<file path="src/rtl/fifo_arbiter_pkg.sv">
// Shared types and constants for the multiplexed readout-source arbiter.
package fifo_arbiter_pkg;

  localparam int unsigned GRANT_ID_W  = 3;
  localparam int unsigned BURST_CNT_W = 8;

  typedef enum logic [1:0] {
    ST_IDLE    = 2'd0,
    ST_GRANT   = 2'd1,
    ST_RELEASE = 2'd2
  } arb_state_e;

endpackage

</file>
<file path="src/rtl/rr_priority_picker.sv">
// Combinational source picker: lowest-index preempting requester first,
// otherwise round-robin starting just above the last granted index.
module rr_priority_picker
  import fifo_arbiter_pkg::*;
#(
  parameter int unsigned N = 4
) (
  input  logic [N-1:0]          req_i,
  input  logic [N-1:0]          pre_i,
  input  logic [GRANT_ID_W-1:0] last_i,
  output logic                  found_o,
  output logic [GRANT_ID_W-1:0] idx_o
);

  logic                  pre_found;
  logic [GRANT_ID_W-1:0] pre_idx;
  logic                  rr_found;
  logic [GRANT_ID_W-1:0] rr_idx;
  int unsigned           rr_dist;
  int unsigned           last_u;

  assign last_u = 32'(last_i);

  // Scan from the top so the lowest preempting index is the last one written.
  always_comb begin
    pre_found = 1'b0;
    pre_idx   = '0;
    for (int unsigned i = 0; i < N; i++) begin
      if (req_i[N-1-i] && pre_i[N-1-i]) begin
        pre_found = 1'b1;
        pre_idx   = GRANT_ID_W'(N-1-i);
      end
    end
  end

  // Distance above last grant (with wrap); smallest distance wins.
  always_comb begin
    rr_found = 1'b0;
    rr_idx   = '0;
    rr_dist  = N;
    for (int unsigned i = 0; i < N; i++) begin
      if (req_i[i] && (((i + N - 1 - last_u) % N) < rr_dist)) begin
        rr_found = 1'b1;
        rr_idx   = GRANT_ID_W'(i);
        rr_dist  = (i + N - 1 - last_u) % N;
      end
    end
  end

  assign found_o = pre_found | rr_found;
  assign idx_o   = pre_found ? pre_idx : rr_idx;

endmodule

</file>
<file path="src/rtl/fifo_source_arbiter.sv">
// Shares one downstream FIFO write port between FWFT readout sources using
// bounded-burst round-robin with a non-limited preempt path for trigger words.
module fifo_source_arbiter
  import fifo_arbiter_pkg::*;
#(
  parameter int unsigned N_SOURCES  = 4,
  parameter int unsigned DATA_WIDTH = 32,
  parameter int unsigned MAX_BURST  = 16
) (
  input  logic                            BUS_CLK,
  input  logic                            BUS_RST,
  input  logic [N_SOURCES-1:0]            SRC_EMPTY,
  input  logic [N_SOURCES*DATA_WIDTH-1:0] SRC_DATA,
  input  logic [N_SOURCES-1:0]            SRC_PREEMPT_REQ,
  output logic [N_SOURCES-1:0]            SRC_READ,
  input  logic                            OUT_FULL,
  output logic                            OUT_WRITE,
  output logic [DATA_WIDTH-1:0]           OUT_DATA,
  output logic                            GRANT_VALID,
  output logic [GRANT_ID_W-1:0]           GRANT_ID
);

  arb_state_e             state_q, state_d;
  logic [GRANT_ID_W-1:0]  grant_id_q, grant_id_d;
  logic [GRANT_ID_W-1:0]  last_grant_q, last_grant_d;
  logic [BURST_CNT_W-1:0] burst_cnt_q, burst_cnt_d;
  logic                   grant_valid_q, grant_valid_d;
  logic                   out_write_q, out_write_d;
  logic [DATA_WIDTH-1:0]  out_data_q, out_data_d;

  logic                   pick_found_c;
  logic [GRANT_ID_W-1:0]  pick_idx_c;
  logic [N_SOURCES-1:0]   g_onehot_c;
  logic [DATA_WIDTH-1:0]  sel_data_c;
  logic                   g_avail_c;
  logic                   g_pre_c;
  logic                   other_pre_c;
  logic                   read_c;

  rr_priority_picker #(
    .N (N_SOURCES)
  ) u_picker (
    .req_i   (~SRC_EMPTY),
    .pre_i   (SRC_PREEMPT_REQ),
    .last_i  (last_grant_q),
    .found_o (pick_found_c),
    .idx_o   (pick_idx_c)
  );

  // Granted-source decode and N:1 word mux.
  always_comb begin
    g_onehot_c = '0;
    sel_data_c = '0;
    for (int unsigned i = 0; i < N_SOURCES; i++) begin
      if (grant_id_q == GRANT_ID_W'(i)) begin
        g_onehot_c[i] = 1'b1;
        sel_data_c    = SRC_DATA[i*DATA_WIDTH +: DATA_WIDTH];
      end
    end
  end

  assign g_avail_c   = |(~SRC_EMPTY & g_onehot_c);
  assign g_pre_c     = |(SRC_PREEMPT_REQ & g_onehot_c);
  assign other_pre_c = |(SRC_PREEMPT_REQ & ~SRC_EMPTY & ~g_onehot_c);

  always_comb begin
    state_d       = state_q;
    grant_id_d    = grant_id_q;
    last_grant_d  = last_grant_q;
    burst_cnt_d   = burst_cnt_q;
    grant_valid_d = grant_valid_q;
    out_write_d   = 1'b0;
    out_data_d    = out_data_q;
    read_c        = 1'b0;
    SRC_READ      = '0;

    case (state_q)
      ST_IDLE: begin
        if (pick_found_c) begin
          state_d       = ST_GRANT;
          grant_id_d    = pick_idx_c;
          last_grant_d  = pick_idx_c;
          burst_cnt_d   = '0;
          grant_valid_d = 1'b1;
        end
      end

      ST_GRANT: begin
        // No pop during reset so the source never loses a word to the reset cycle.
        read_c   = g_avail_c && !OUT_FULL && !BUS_RST;
        SRC_READ = read_c ? g_onehot_c : '0;
        if (read_c) begin
          out_write_d = 1'b1;
          out_data_d  = sel_data_c;
          if (burst_cnt_q != '1) begin
            burst_cnt_d = burst_cnt_q + 1'b1;
          end
        end
        // Release tests use the post-read burst count.
        if (!g_avail_c ||
            (!g_pre_c && ((burst_cnt_d >= BURST_CNT_W'(MAX_BURST)) || other_pre_c))) begin
          state_d       = ST_RELEASE;
          grant_valid_d = 1'b0;
          grant_id_d    = '0;
        end
      end

      ST_RELEASE: begin
        state_d = ST_IDLE;
      end

      default: begin
        state_d       = ST_IDLE;
        grant_valid_d = 1'b0;
        grant_id_d    = '0;
      end
    endcase
  end

  always_ff @(posedge BUS_CLK) begin
    if (BUS_RST) begin
      state_q       <= ST_IDLE;
      grant_id_q    <= '0;
      last_grant_q  <= GRANT_ID_W'(N_SOURCES - 1);
      burst_cnt_q   <= '0;
      grant_valid_q <= 1'b0;
      out_write_q   <= 1'b0;
      out_data_q    <= '0;
    end else begin
      state_q       <= state_d;
      grant_id_q    <= grant_id_d;
      last_grant_q  <= last_grant_d;
      burst_cnt_q   <= burst_cnt_d;
      grant_valid_q <= grant_valid_d;
      out_write_q   <= out_write_d;
      out_data_q    <= out_data_d;
    end
  end

  assign OUT_WRITE   = out_write_q;
  assign OUT_DATA    = out_data_q;
  assign GRANT_VALID = grant_valid_q;
  assign GRANT_ID    = grant_id_q;

endmodule

</file>
<file path="config.mk">
export PLATFORM = asap7
export DESIGN_NAME = fifo_source_arbiter
export DESIGN_NICKNAME = d
export VERILOG_FILES = /design/src/rtl/fifo_arbiter_pkg.sv /design/src/rtl/rr_priority_picker.sv /design/src/rtl/fifo_source_arbiter.sv
export SDC_FILE = /design/constraint.sdc
export NUM_CORES = 1
export LEC_CHECK = 0
export BUFFER_PORTS_ARGS = -buffer_cell BUFx2_ASAP7_75t_R
export CORE_MARGIN = 1
export CORE_UTILIZATION = 52
export CORNER = BC
export DETAILED_ROUTE_END_ITERATION = 16
export GPL_ROUTABILITY_DRIVEN = 0
export PLACE_DENSITY_LB_ADDON = 0.08
export SLEW_MARGIN = 20
export SYNTH_ARGS = -nofsm -noshare
export SYNTH_HDL_FRONTEND = slang
export SYNTH_HIERARCHICAL = 1
export SYNTH_MINIMUM_KEEP_SIZE = 0
export SYNTH_SLANG_ARGS = --single-unit
</file>
<file path="constraint.sdc">
# times in ps, capacitances in fF
create_clock -name BUS_CLK -period 450 [get_ports BUS_CLK]
set_clock_uncertainty 5 [all_clocks]
set_input_delay 0 -clock BUS_CLK [delete_from_list [all_inputs] [get_ports BUS_CLK]]
set_output_delay 0 -clock BUS_CLK [all_outputs]
set_load 2 [all_outputs]
</file>
==> results of run 1 <==
flip-flops by register name (all words and copies together), names as in the netlist:
name and cells:
burst_cnt_q 8, OUT_WRITE 1, OUT_DATA 32, last_grant_q 2, GRANT_VALID 1, state_q 2
GRANT_ID 3
final cells by class:
cell class | instances | area [sq um]
inverter | 57 | 2.64
sequential | 49 | 14.3
multi-input combinational | 240 | 26.6
tie | 1 | 0.0437
clock buffer | 6 | 0.598
tap | 68 | 1.98
timing repair buffer | 183 | 13.3
fill | 513 | 27.3
metal layers:
metal / part of all wire (%) / routed length [microns]
M4: 11 / 139
M7: 0 / 0
M5: 8.5 / 110
M2: 36 / 461
M6: 0 / 0
M3: 45 / 575
final timing paths:
path,startpoint,end
setup / recovery,GRANT_ID[0]$_SDFFE_PP0P_,SRC_READ[1]
hold / removal,SRC_PREEMPT_REQ[2],state_q[1]$_SDFFE_PP0P_
setup reg to reg,GRANT_ID[0]$_SDFFE_PP0P_,OUT_DATA[5]$_SDFFE_PP0P_
hold reg to reg,burst_cnt_q[3]$_SDFFE_PP0P_,burst_cnt_q[3]$_SDFFE_PP0P_
per-stage QoR:
| step | area (sq um) | setup WS, ps | utilization [%] |
|---|---|---|---|
| floorplan | 46.9 | 241 | - |
| global placement | 58.6 | 172 | 67.5 |
| detailed placement | 58.6 | 168 | 67.5 |
| CTS | 59.5 | 125 | 68.6 |
| global route | 59.5 | 108 | 68.6 |
| finish | 59.5 | 121 | 68.6 |
report_power, final:
| part | internal [mW] | switching [mW] |
|---|---|---|
| Sequential | 0.175 | 0.00573 |
| Clock | 0.0303 | 0.0491 |
| Combinational | 0.0655 | 0.0570 |
| Total | 0.271 | 0.112 |
worst min-delay path, cell delays in order:
cell,delay (ps)
BUFx2,12
AO21x1,15
OAI21x1,15
AND4x2,18
what timing repair did:
item | 4_1_cts | 5_1_grt
setup buffers | 0 | 0
setup endpoints to repair | 0 | 0
hold buffers | 4 | 0
endpoints found under the hold margin | 10 | 0
==> results.md, run 1 <==
- Clock insertion delay at the later pin of the skew report: 40 ps
- M3 Usage GRT: 22.3%
- RSZ-0062 raised after global routing: false
- Iter 0 DRT Violations: 95
- Worst Reg-to-Reg Cells: 6
- Max cap viols: 0
- Total CTS buffers: 5
- CTS Sinks: 49
- Share of cells above drive strength 1: around 50%
- CTS clk-pin slew, worst paths: 29 ps
- Initial core utilization: 54.0%
- Status: finished, final reports clean
- Vias in the first global route: 4,219
- Rel. slew slack: 50.3%
- Port Buffer Count: 179
- Fmax: 3040 MHz
- Die Height: ~11 microns
- Drt wl/cell: 2.13 microns
- Min-Delay Path Depth: 4
- Post-Syn Area per Cell: 0.125 sq um
- GR Util M2: about 25%
- Layout Cells excl Fill: around 600
- Fin crit share: between 70 and 80%
- Crit path depth: 7
- Final Max Slew Viols: 0
- Nets: 676
- Synth Instances: 376
- Die footprint: 132 sq um
- Gr usage total: 11.6%
- Top Ports: 180
- Syn Nets: 515
- CP Data Arrival Time: between 300 and 400 ps
- Synth warnings: 33
- Congestion Overflow GR: 0
- Area delta synth->final: 26.9%
- Final hold violations: 0
- Period minus WS final: around 330 ps
- # resized after CTS: 0
- Vias: 4,442
- Pwr per Cell Area: 6430 nW/um^2
- CTS tree: done
- Slowest CP cell: DFFHQNx1
- H-tree depth: 2
- Core area: approximately 87 sq um
- Hold Crit Class: in -> reg
- VDD IR-drop max: 0.00198 V
- CP Class: reg -> out
- HPWL Detailed: 974 microns
- Row Count: 34
- Max incr delay on CP: 67 ps
- Antenna diode count: 0
- Critical path startpoint category: flop
- Reg2reg setup slack: 168 ps
- First-pass detailed-route iteration total: 3
- Largest net degree at the start of global routing: 38
- Global routing's busiest layer: M2
- Total power: 382 uW
- Vias per cell: 7.35
- Min Hold Slack: approximately 2.0 ps
- CP delay by family, top: simple AND/OR/NAND/NOR gates
- P_leak: about 35 nW
- Worst Path Required: 445 ps
- CTS root buf: BUFx2
- Worst-path fanout max: 37
- Total wire length: 1.29 mm
- Most common cell after layout, fill and taps aside: BUFx2
- M4 usage: 4.15%
- Remaining DRCs: 0
- DIE WIDTH: 11.5 microns
- Synth Cell Area: 46.9 sq um
- Most frequent cells in the layout: BUFx2, AO22x1, INVx1
- First-pass GRT wire length: 2.03 mm
- ANT nets after route: 0
- Slew @ Worst Pin: roughly 160 ps
- Crit-path cells: NOR2x1, AO21x1, AOI22x1, OR2x2, INVx4, AND2x2, BUFx2
- Setup Total Neg Slack: 0 ps
- Clock Path Buffers: 2
- Final setup vio count: 0
- Buffer and inverter count on the worst path: 2
- Crit end category: primary output
- Placed insts: 594
No activity file was read; power rests on OpenSTA's default activity.
==> inputs of run 2 (changes only) <==
--- a/config.mk
+++ b/config.mk
@@ -5,9 +5,10 @@
 export SDC_FILE = /design/constraint.sdc
 export NUM_CORES = 1
 export LEC_CHECK = 0
+export ABC_AREA = 1
 export BUFFER_PORTS_ARGS = -buffer_cell BUFx2_ASAP7_75t_R
 export CORE_MARGIN = 1
-export CORE_UTILIZATION = 52
+export CORE_UTILIZATION = 49
 export CORNER = BC
 export DETAILED_ROUTE_END_ITERATION = 16
 export GPL_ROUTABILITY_DRIVEN = 0
==> constraint.sdc (replaced) <==
# times in ps, capacitances in fF
create_clock -name BUS_CLK -period 311 [get_ports BUS_CLK]
set_clock_uncertainty 5 [all_clocks]
set_input_delay 0 -clock BUS_CLK [delete_from_list [all_inputs] [get_ports BUS_CLK]]
set_output_delay 0 -clock BUS_CLK [all_outputs]
set_load 2 [all_outputs]
==> results.md, run 2 <==
- Total wire length: 1.36 mm (+5.3%)
- Vias in the first global route: 4,521 (+7.2%)
- CTS root buf: BUFx2
- Largest net degree at the start of global routing: 41 (+7.9%)
- DIE WIDTH: 12.0 microns (+4.6%)
- Vias: 4,692 (+5.6%)
- Nets: 708 (+4.7%)
- Status: finished, final reports clean
- Worst Reg-to-Reg Cells: 12 (+6)
- Fin crit share: ~93%
- # resized after CTS: 0 (unchanged)
- Post-Syn Area per Cell: 0.121 sq um (-3.3%)
- First-pass GRT wire length: 2.15 mm (+5.9%)
- Drt wl/cell: 2.11 microns (-0.95%)
- Most frequent cells in the layout: BUFx2, AO32x1, INVx1
- Congestion Overflow GR: 0 (unchanged)
- Setup Total Neg Slack: 0 ps (unchanged)
- RSZ-0062 raised after global routing: false
- Row Count: 36 (+5.9%)
- VDD IR-drop max: 0.00267 V (+35%)
- Iter 0 DRT Violations: 137 (+44%)
- Layout Cells excl Fill: 642 (+6.3%)
- Synth warnings: 33 (unchanged)
- CP Data Arrival Time: 320 ps (-5 ps)
- Area delta synth->final: 26.8% (about the same)
- Critical path startpoint category: flop
- Final setup vio count: 0 (unchanged)
- Final Max Slew Viols: 0 (unchanged)
- Port Buffer Count: 179 (unchanged)
- Clock Path Buffers: 2 (unchanged)
- Crit end category: flop
- H-tree depth: 2 (unchanged)
- Total CTS buffers: 5 (unchanged)
- First-pass detailed-route iteration total: 4 (+1)
- Period minus WS final: 290 ps
- Die Height: 12.0 microns (+4.6%)
- CP Class: reg -> reg
- Final hold violations: 0 (unchanged)
- Most common cell after layout, fill and taps aside: BUFx2
- Worst Path Required: 341 ps (-104 ps)
- Hold Crit Class: in -> reg
- P_leak: 37.2 nW (+5.8%)
- Max FFs per register: 32 (unchanged)
- Initial core utilization: 50.7% (-3.4 points)
- Pwr per Cell Area: 9620 nW/um^2 (+50%)
- Share of cells above drive strength 1: 46.0% (-2.9 points)
- Min-Delay Path Depth: 4 (unchanged)
- Worst-path fanout max: 18 (-51%)
- Vias per cell: 7.31 (-0.62%)
- Gr usage total: 11.1% (-0.51 points)
- Fmax: 3450 MHz
- Antenna diode count: 0 (unchanged)
- Syn Nets: 547 (+6.2%)
- Slew @ Worst Pin: 94.0 ps (-65.1 ps)
- Clock insertion delay at the later pin of the skew report: 41 ps (about the same)
- Placed insts: 628 (+5.7%)
- Rel. slew slack: 70.6% (+20 points)
- Top Ports: 180 (unchanged)
- CTS Sinks: 49 (unchanged)
- GR Util M2: 24.9% (about the same)
- Die footprint: 145 sq um (+9.4%)
- Synth Cell Area: 49.2 sq um (+5.0%)
- CTS clk-pin slew, worst paths: 32 ps (+2 ps)
- HPWL Detailed: 1.03 mm (+5.7%)
- ANT nets after route: 0 (unchanged)
- Fillers: 604 (+18%)
- CTS tree: done
- Remaining DRCs: 0 (unchanged)
- Global routing's busiest layer: M2
- Synth Instances: 408 (+8.5%)
- M4 usage: 3.69% (-0.46 points)
- Core area: 97.1 sq um (+12%)
- Max cap viols: 0 (unchanged)
- M3 Usage GRT: 21.1% (-1.2 points)
-- run 2: worst max-delay path: stages (launching register included) --
cell and delay, ps:
DFFHQNx1 56, NAND2x2 22, NOR2x2 27, NAND2x2 18, NAND2x2 10, OAI21x1 32
NOR2x1 19, NOR2x1 16, NAND3x1 11, AOI21x1 26, OAI21x1 12, AOI21x1 10
BUFx2 14
-- run 2: through the flow --
stage	power, mW	utilization (%)	hold slack, ps	instance area [sq um]	worst slack (ps)
2_1_floorplan	0.444	-	6.38	49.2	77.7
3_3_place_gp	0.491	63.2	12.6	61.3	34.2
3_5_place_dp	0.493	63.2	13.7	61.3	25.6
4_1_cts	0.599	64.2	0.238	62.4	19.9
5_1_grt	0.618	64.2	0.221	62.4	9.70
6_report	0.600	64.2	0.635	62.4	21.1
-- run 2: where the power goes --
part / internal (mW) / switching [mW]
clock network: 0.0357 / 0.0772
registers: 0.254 / 0.00780
logic: 0.101 / 0.124
-- run 2: area by class of cell --
cell class / count / area [sq um] / share of cell area [%]
Timing Repair Buffer: 195 / 14.4 / 23.1
Clock buffer: 7 / 0.554 / 0.888
Clock inverter: 1 / 0.0729 / 0.117
Inverter: 67 / 3.11 / 4.98
Sequential cell: 49 / 14.3 / 22.9
Tie cell: 1 / 0.0437 / 0.0701
Tap cell: 72 / 2.10 / 3.37
Multi-Input combinational cell: 250 / 27.8 / 44.6
-- run 2: path summary, 6_finish.rpt --
check                                 from  slack (ps)                  endpoint
setup / recovery  GRANT_ID[1]$_SDFFE_PP0P_          21  GRANT_ID[0]$_SDFFE_PP0P_
hold reg to reg   GRANT_VALID$_SDFFE_PP0P_          42  GRANT_VALID$_SDFFE_PP0P_
setup reg to reg  GRANT_ID[1]$_SDFFE_PP0P_          21  GRANT_ID[0]$_SDFFE_PP0P_
hold / removal          SRC_PREEMPT_REQ[2]         0.6   state_q[1]$_SDFFE_PP0P_
-- run 2: layer usage --
layer	up-vias	wire length, microns
M7	-	0
M6	0	0
M5	0	87
M4	98	140
M3	356	612
M2	2399	514
M1	1839	-
-- run 2: repair_timing --
| action | CTS | global route |
|---|---|---|
| hold buffers | 6 | 0 |
| setup buffers | 0 | 0 |
| hold endpoints to repair | 8 | 0 |
==> inputs of run 3 (changes only) <==
--- a/config.mk
+++ b/config.mk
@@ -12,6 +12,7 @@
 export CORNER = BC
 export DETAILED_ROUTE_END_ITERATION = 16
 export GPL_ROUTABILITY_DRIVEN = 0
+export HOLD_SLACK_MARGIN = 6.0
 export PLACE_DENSITY_LB_ADDON = 0.08
 export SLEW_MARGIN = 20
 export SYNTH_ARGS = -nofsm -noshare
==> results.md, run 3 (synthesis results as in run 2) <==
- Status: finished, final reports clean
- CTS tree: done
- Fillers: 567 (-6.1%)
- Total CTS buffers: 5 (unchanged)
- Flop pwr share: 41.1% (-2.6 points)
- Vias in the first global route: 5,064 (+12%)
- Vias: 5,229 (+11%)
- First-pass detailed-route iteration total: 4 (unchanged)
- Area delta synth->final: 41.5%
- Share of cells above drive strength 1: 54.0% (+8.0 points)
- DIE WIDTH: 12.0 microns (unchanged)
- Total power: 639 uW (+6.4%)
- Clock Path Buffers: 2 (unchanged)
- CP most frequent cell: AOI21x1
- Fmax: 3400 MHz (-1.3%)
- Remaining DRCs: 0 (unchanged)
- CTS Sinks: 49 (unchanged)
- Period minus WS final: 294 ps (+3.86 ps)
- First-pass GRT wire length: 2.34 mm (+8.9%)
- Largest net degree at the start of global routing: 41 (unchanged)
- H-tree depth: 2 (unchanged)
- Top Ports: 180 (unchanged)
- Port Buffer Count: 179 (unchanged)
- Total wire length: 1.46 mm (+7.5%)
- Switching Power: 220 uW (+5.0%)
- Slew @ Worst Pin: 97.9 ps (+3.88 ps)
- Critical path startpoint category: flop
- CP Data Arrival Time: 332 ps (+12 ps)
- Setup Total Neg Slack: 0 ps (unchanged)
- RSZ-0062 raised after global routing: false
- Combinational share of power: 41.3% (+3.8 points)
- Slowest CP cell: DFFHQNx1
- Final hold violations: 0 (unchanged)
- Max cap viols: 0 (unchanged)
- # resized after CTS: 0 (unchanged)
- Final setup vio count: 0 (unchanged)
- Die Height: 12.0 microns (unchanged)
- Worst-path fanout max: 37 (+19)
- Iter 0 DRT Violations: 128 (-6.6%)
- Congestion Overflow GR: 0 (unchanged)
- Final Max Slew Viols: 0 (unchanged)
- CTS root buf: BUFx2
- ANT nets after route: 0 (unchanged)
- Crit end category: flop
- HPWL Detailed: 1.03 mm (unchanged)
- CP Class: reg -> reg
- Row Count: 36 (unchanged)
- Die footprint: 145 sq um (unchanged)
- Placed inst area: 61.3 sq um (unchanged)
- Max incr delay on CP: 65 ps (+8 ps)
- Gr usage total: 12.0% (+0.93 points)
- Clock insertion delay at the later pin of the skew report: 42 ps (about the same)
- Clock Power Share: 17.6% (-1.2 points)
- Nets: 807 (+14%)
- CTS clk-pin slew, worst paths: 34 ps (+2 ps)
- Vias per cell: 7.06 (-3.4%)
- Placed insts: 628 (unchanged)
- VDD IR-drop max: 0.00280 V (+4.8%)
- Layout Cells excl Fill: 741 (+15%)
- Most frequent cells in the layout: BUFx2, AO32x1, INVx1
- Drt wl/cell: 1.96 microns (-6.9%)
- Crit-path cells: INVx8, NOR2x2, BUFx3, AOI22x1, AOI21x1, NOR2x1, NOR2x1, NAND3x1, AOI21x1, OAI21x1, AOI21x1, BUFx2
- Worst setup margin: 17.3 ps (-3.86 ps)
- Post-CTS setup buffers: 0 (unchanged)
- Antenna diode count: 0 (unchanged)
- Pwr per Cell Area: 9170 nW/um^2 (-4.6%)
- Core area: 97.1 sq um (unchanged)
- Fin crit share: 94.4% (+1.2 points)
- P_int: 419 uW (+7.2%)
- Hold Crit Class: in -> reg
- Design Area, Final: 69.6 sq um (+12%)
- Setup WS pre-CTS: 25.6 ps (unchanged)
- Max FFs per register: 32 (unchanged)
- Switch share: 34.4% (-0.47 points)
- Worst Path Required: 349 ps (+8 ps)
- P_leak: 43.4 nW (+17%)
- Initial core utilization: 50.7% (unchanged)
- Rel. slew slack: 69.4% (-1.2 points)
- Most common cell after layout, fill and taps aside: BUFx2
## run 3: final cells by class
cell class                      count  area, sq um  share of cell area, %
Multi-Input combinational cell    250         27.8                   39.9
Timing Repair Buffer              294         21.6                   31.1
Sequential cell                    49         14.3                   20.5
Inverter                           67         3.11                   4.46
Tap cell                           72         2.10                   3.02
Clock buffer                        7        0.554                  0.796
Clock inverter                      1       0.0729                  0.105
Tie cell                            1       0.0437                 0.0628
## run 3: through the flow
stage	hold WS (ps)	util, %
2_1_floorplan	6.38	-
3_3_place_gp	12.6	63.2
3_5_place_dp	13.7	63.2
4_1_cts	6.12	71.7
5_1_grt	7.09	71.7
6_report	7.35	71.7
## run 3: path summary, 6_finish.rpt
path,start,slack (ps),endpoint,cells past startpoint
max,GRANT_ID[0]$_SDFFE_PP0P_,17,GRANT_VALID$_SDFFE_PP0P_,12
min reg2reg,burst_cnt_q[3]$_SDFFE_PP0P_,46,burst_cnt_q[3]$_SDFFE_PP0P_,2
max reg2reg,GRANT_ID[0]$_SDFFE_PP0P_,17,GRANT_VALID$_SDFFE_PP0P_,12
min,OUT_FULL,7,burst_cnt_q[0]$_SDFFE_PP0P_,6
## run 3: critical path, delay by kind of cell, from the launching register on
kind	cells	cell delay (ps)
AO/OA/AOI/OAI	5	88
buffers and inverters	3	69
flip-flops	1	65
AND/OR/NAND/NOR	4	62
## run 3: power by group through the flow
stage / clock network (mW) / registers (mW) / logic (mW)
3_3_place_gp: 0 / 0.271 / 0.220
4_1_cts: 0.113 / 0.262 / 0.261
5_1_grt: 0.119 / 0.263 / 0.275
3_5_place_dp: 0 / 0.272 / 0.222
6_report: 0.112 / 0.262 / 0.264
2_1_floorplan: 0 / 0.270 / 0.174
## run 3: per-layer routing
| metal | global-route usage (%) | routed length, microns |
|---|---|---|
| M7 | 0 | 0 |
| M6 | 0 | 0 |
| M5 | 4.60 | 87 |
| M4 | 3.23 | 142 |
| M3 | 24.0 | 688 |
| M2 | 26.7 | 536 |
## run 3: what timing repair did
item / in CTS / in global routing
setup endpoints to repair: 0 / 0
endpoints found under the hold margin: 44 / 0
hold buffers: 105 / 0
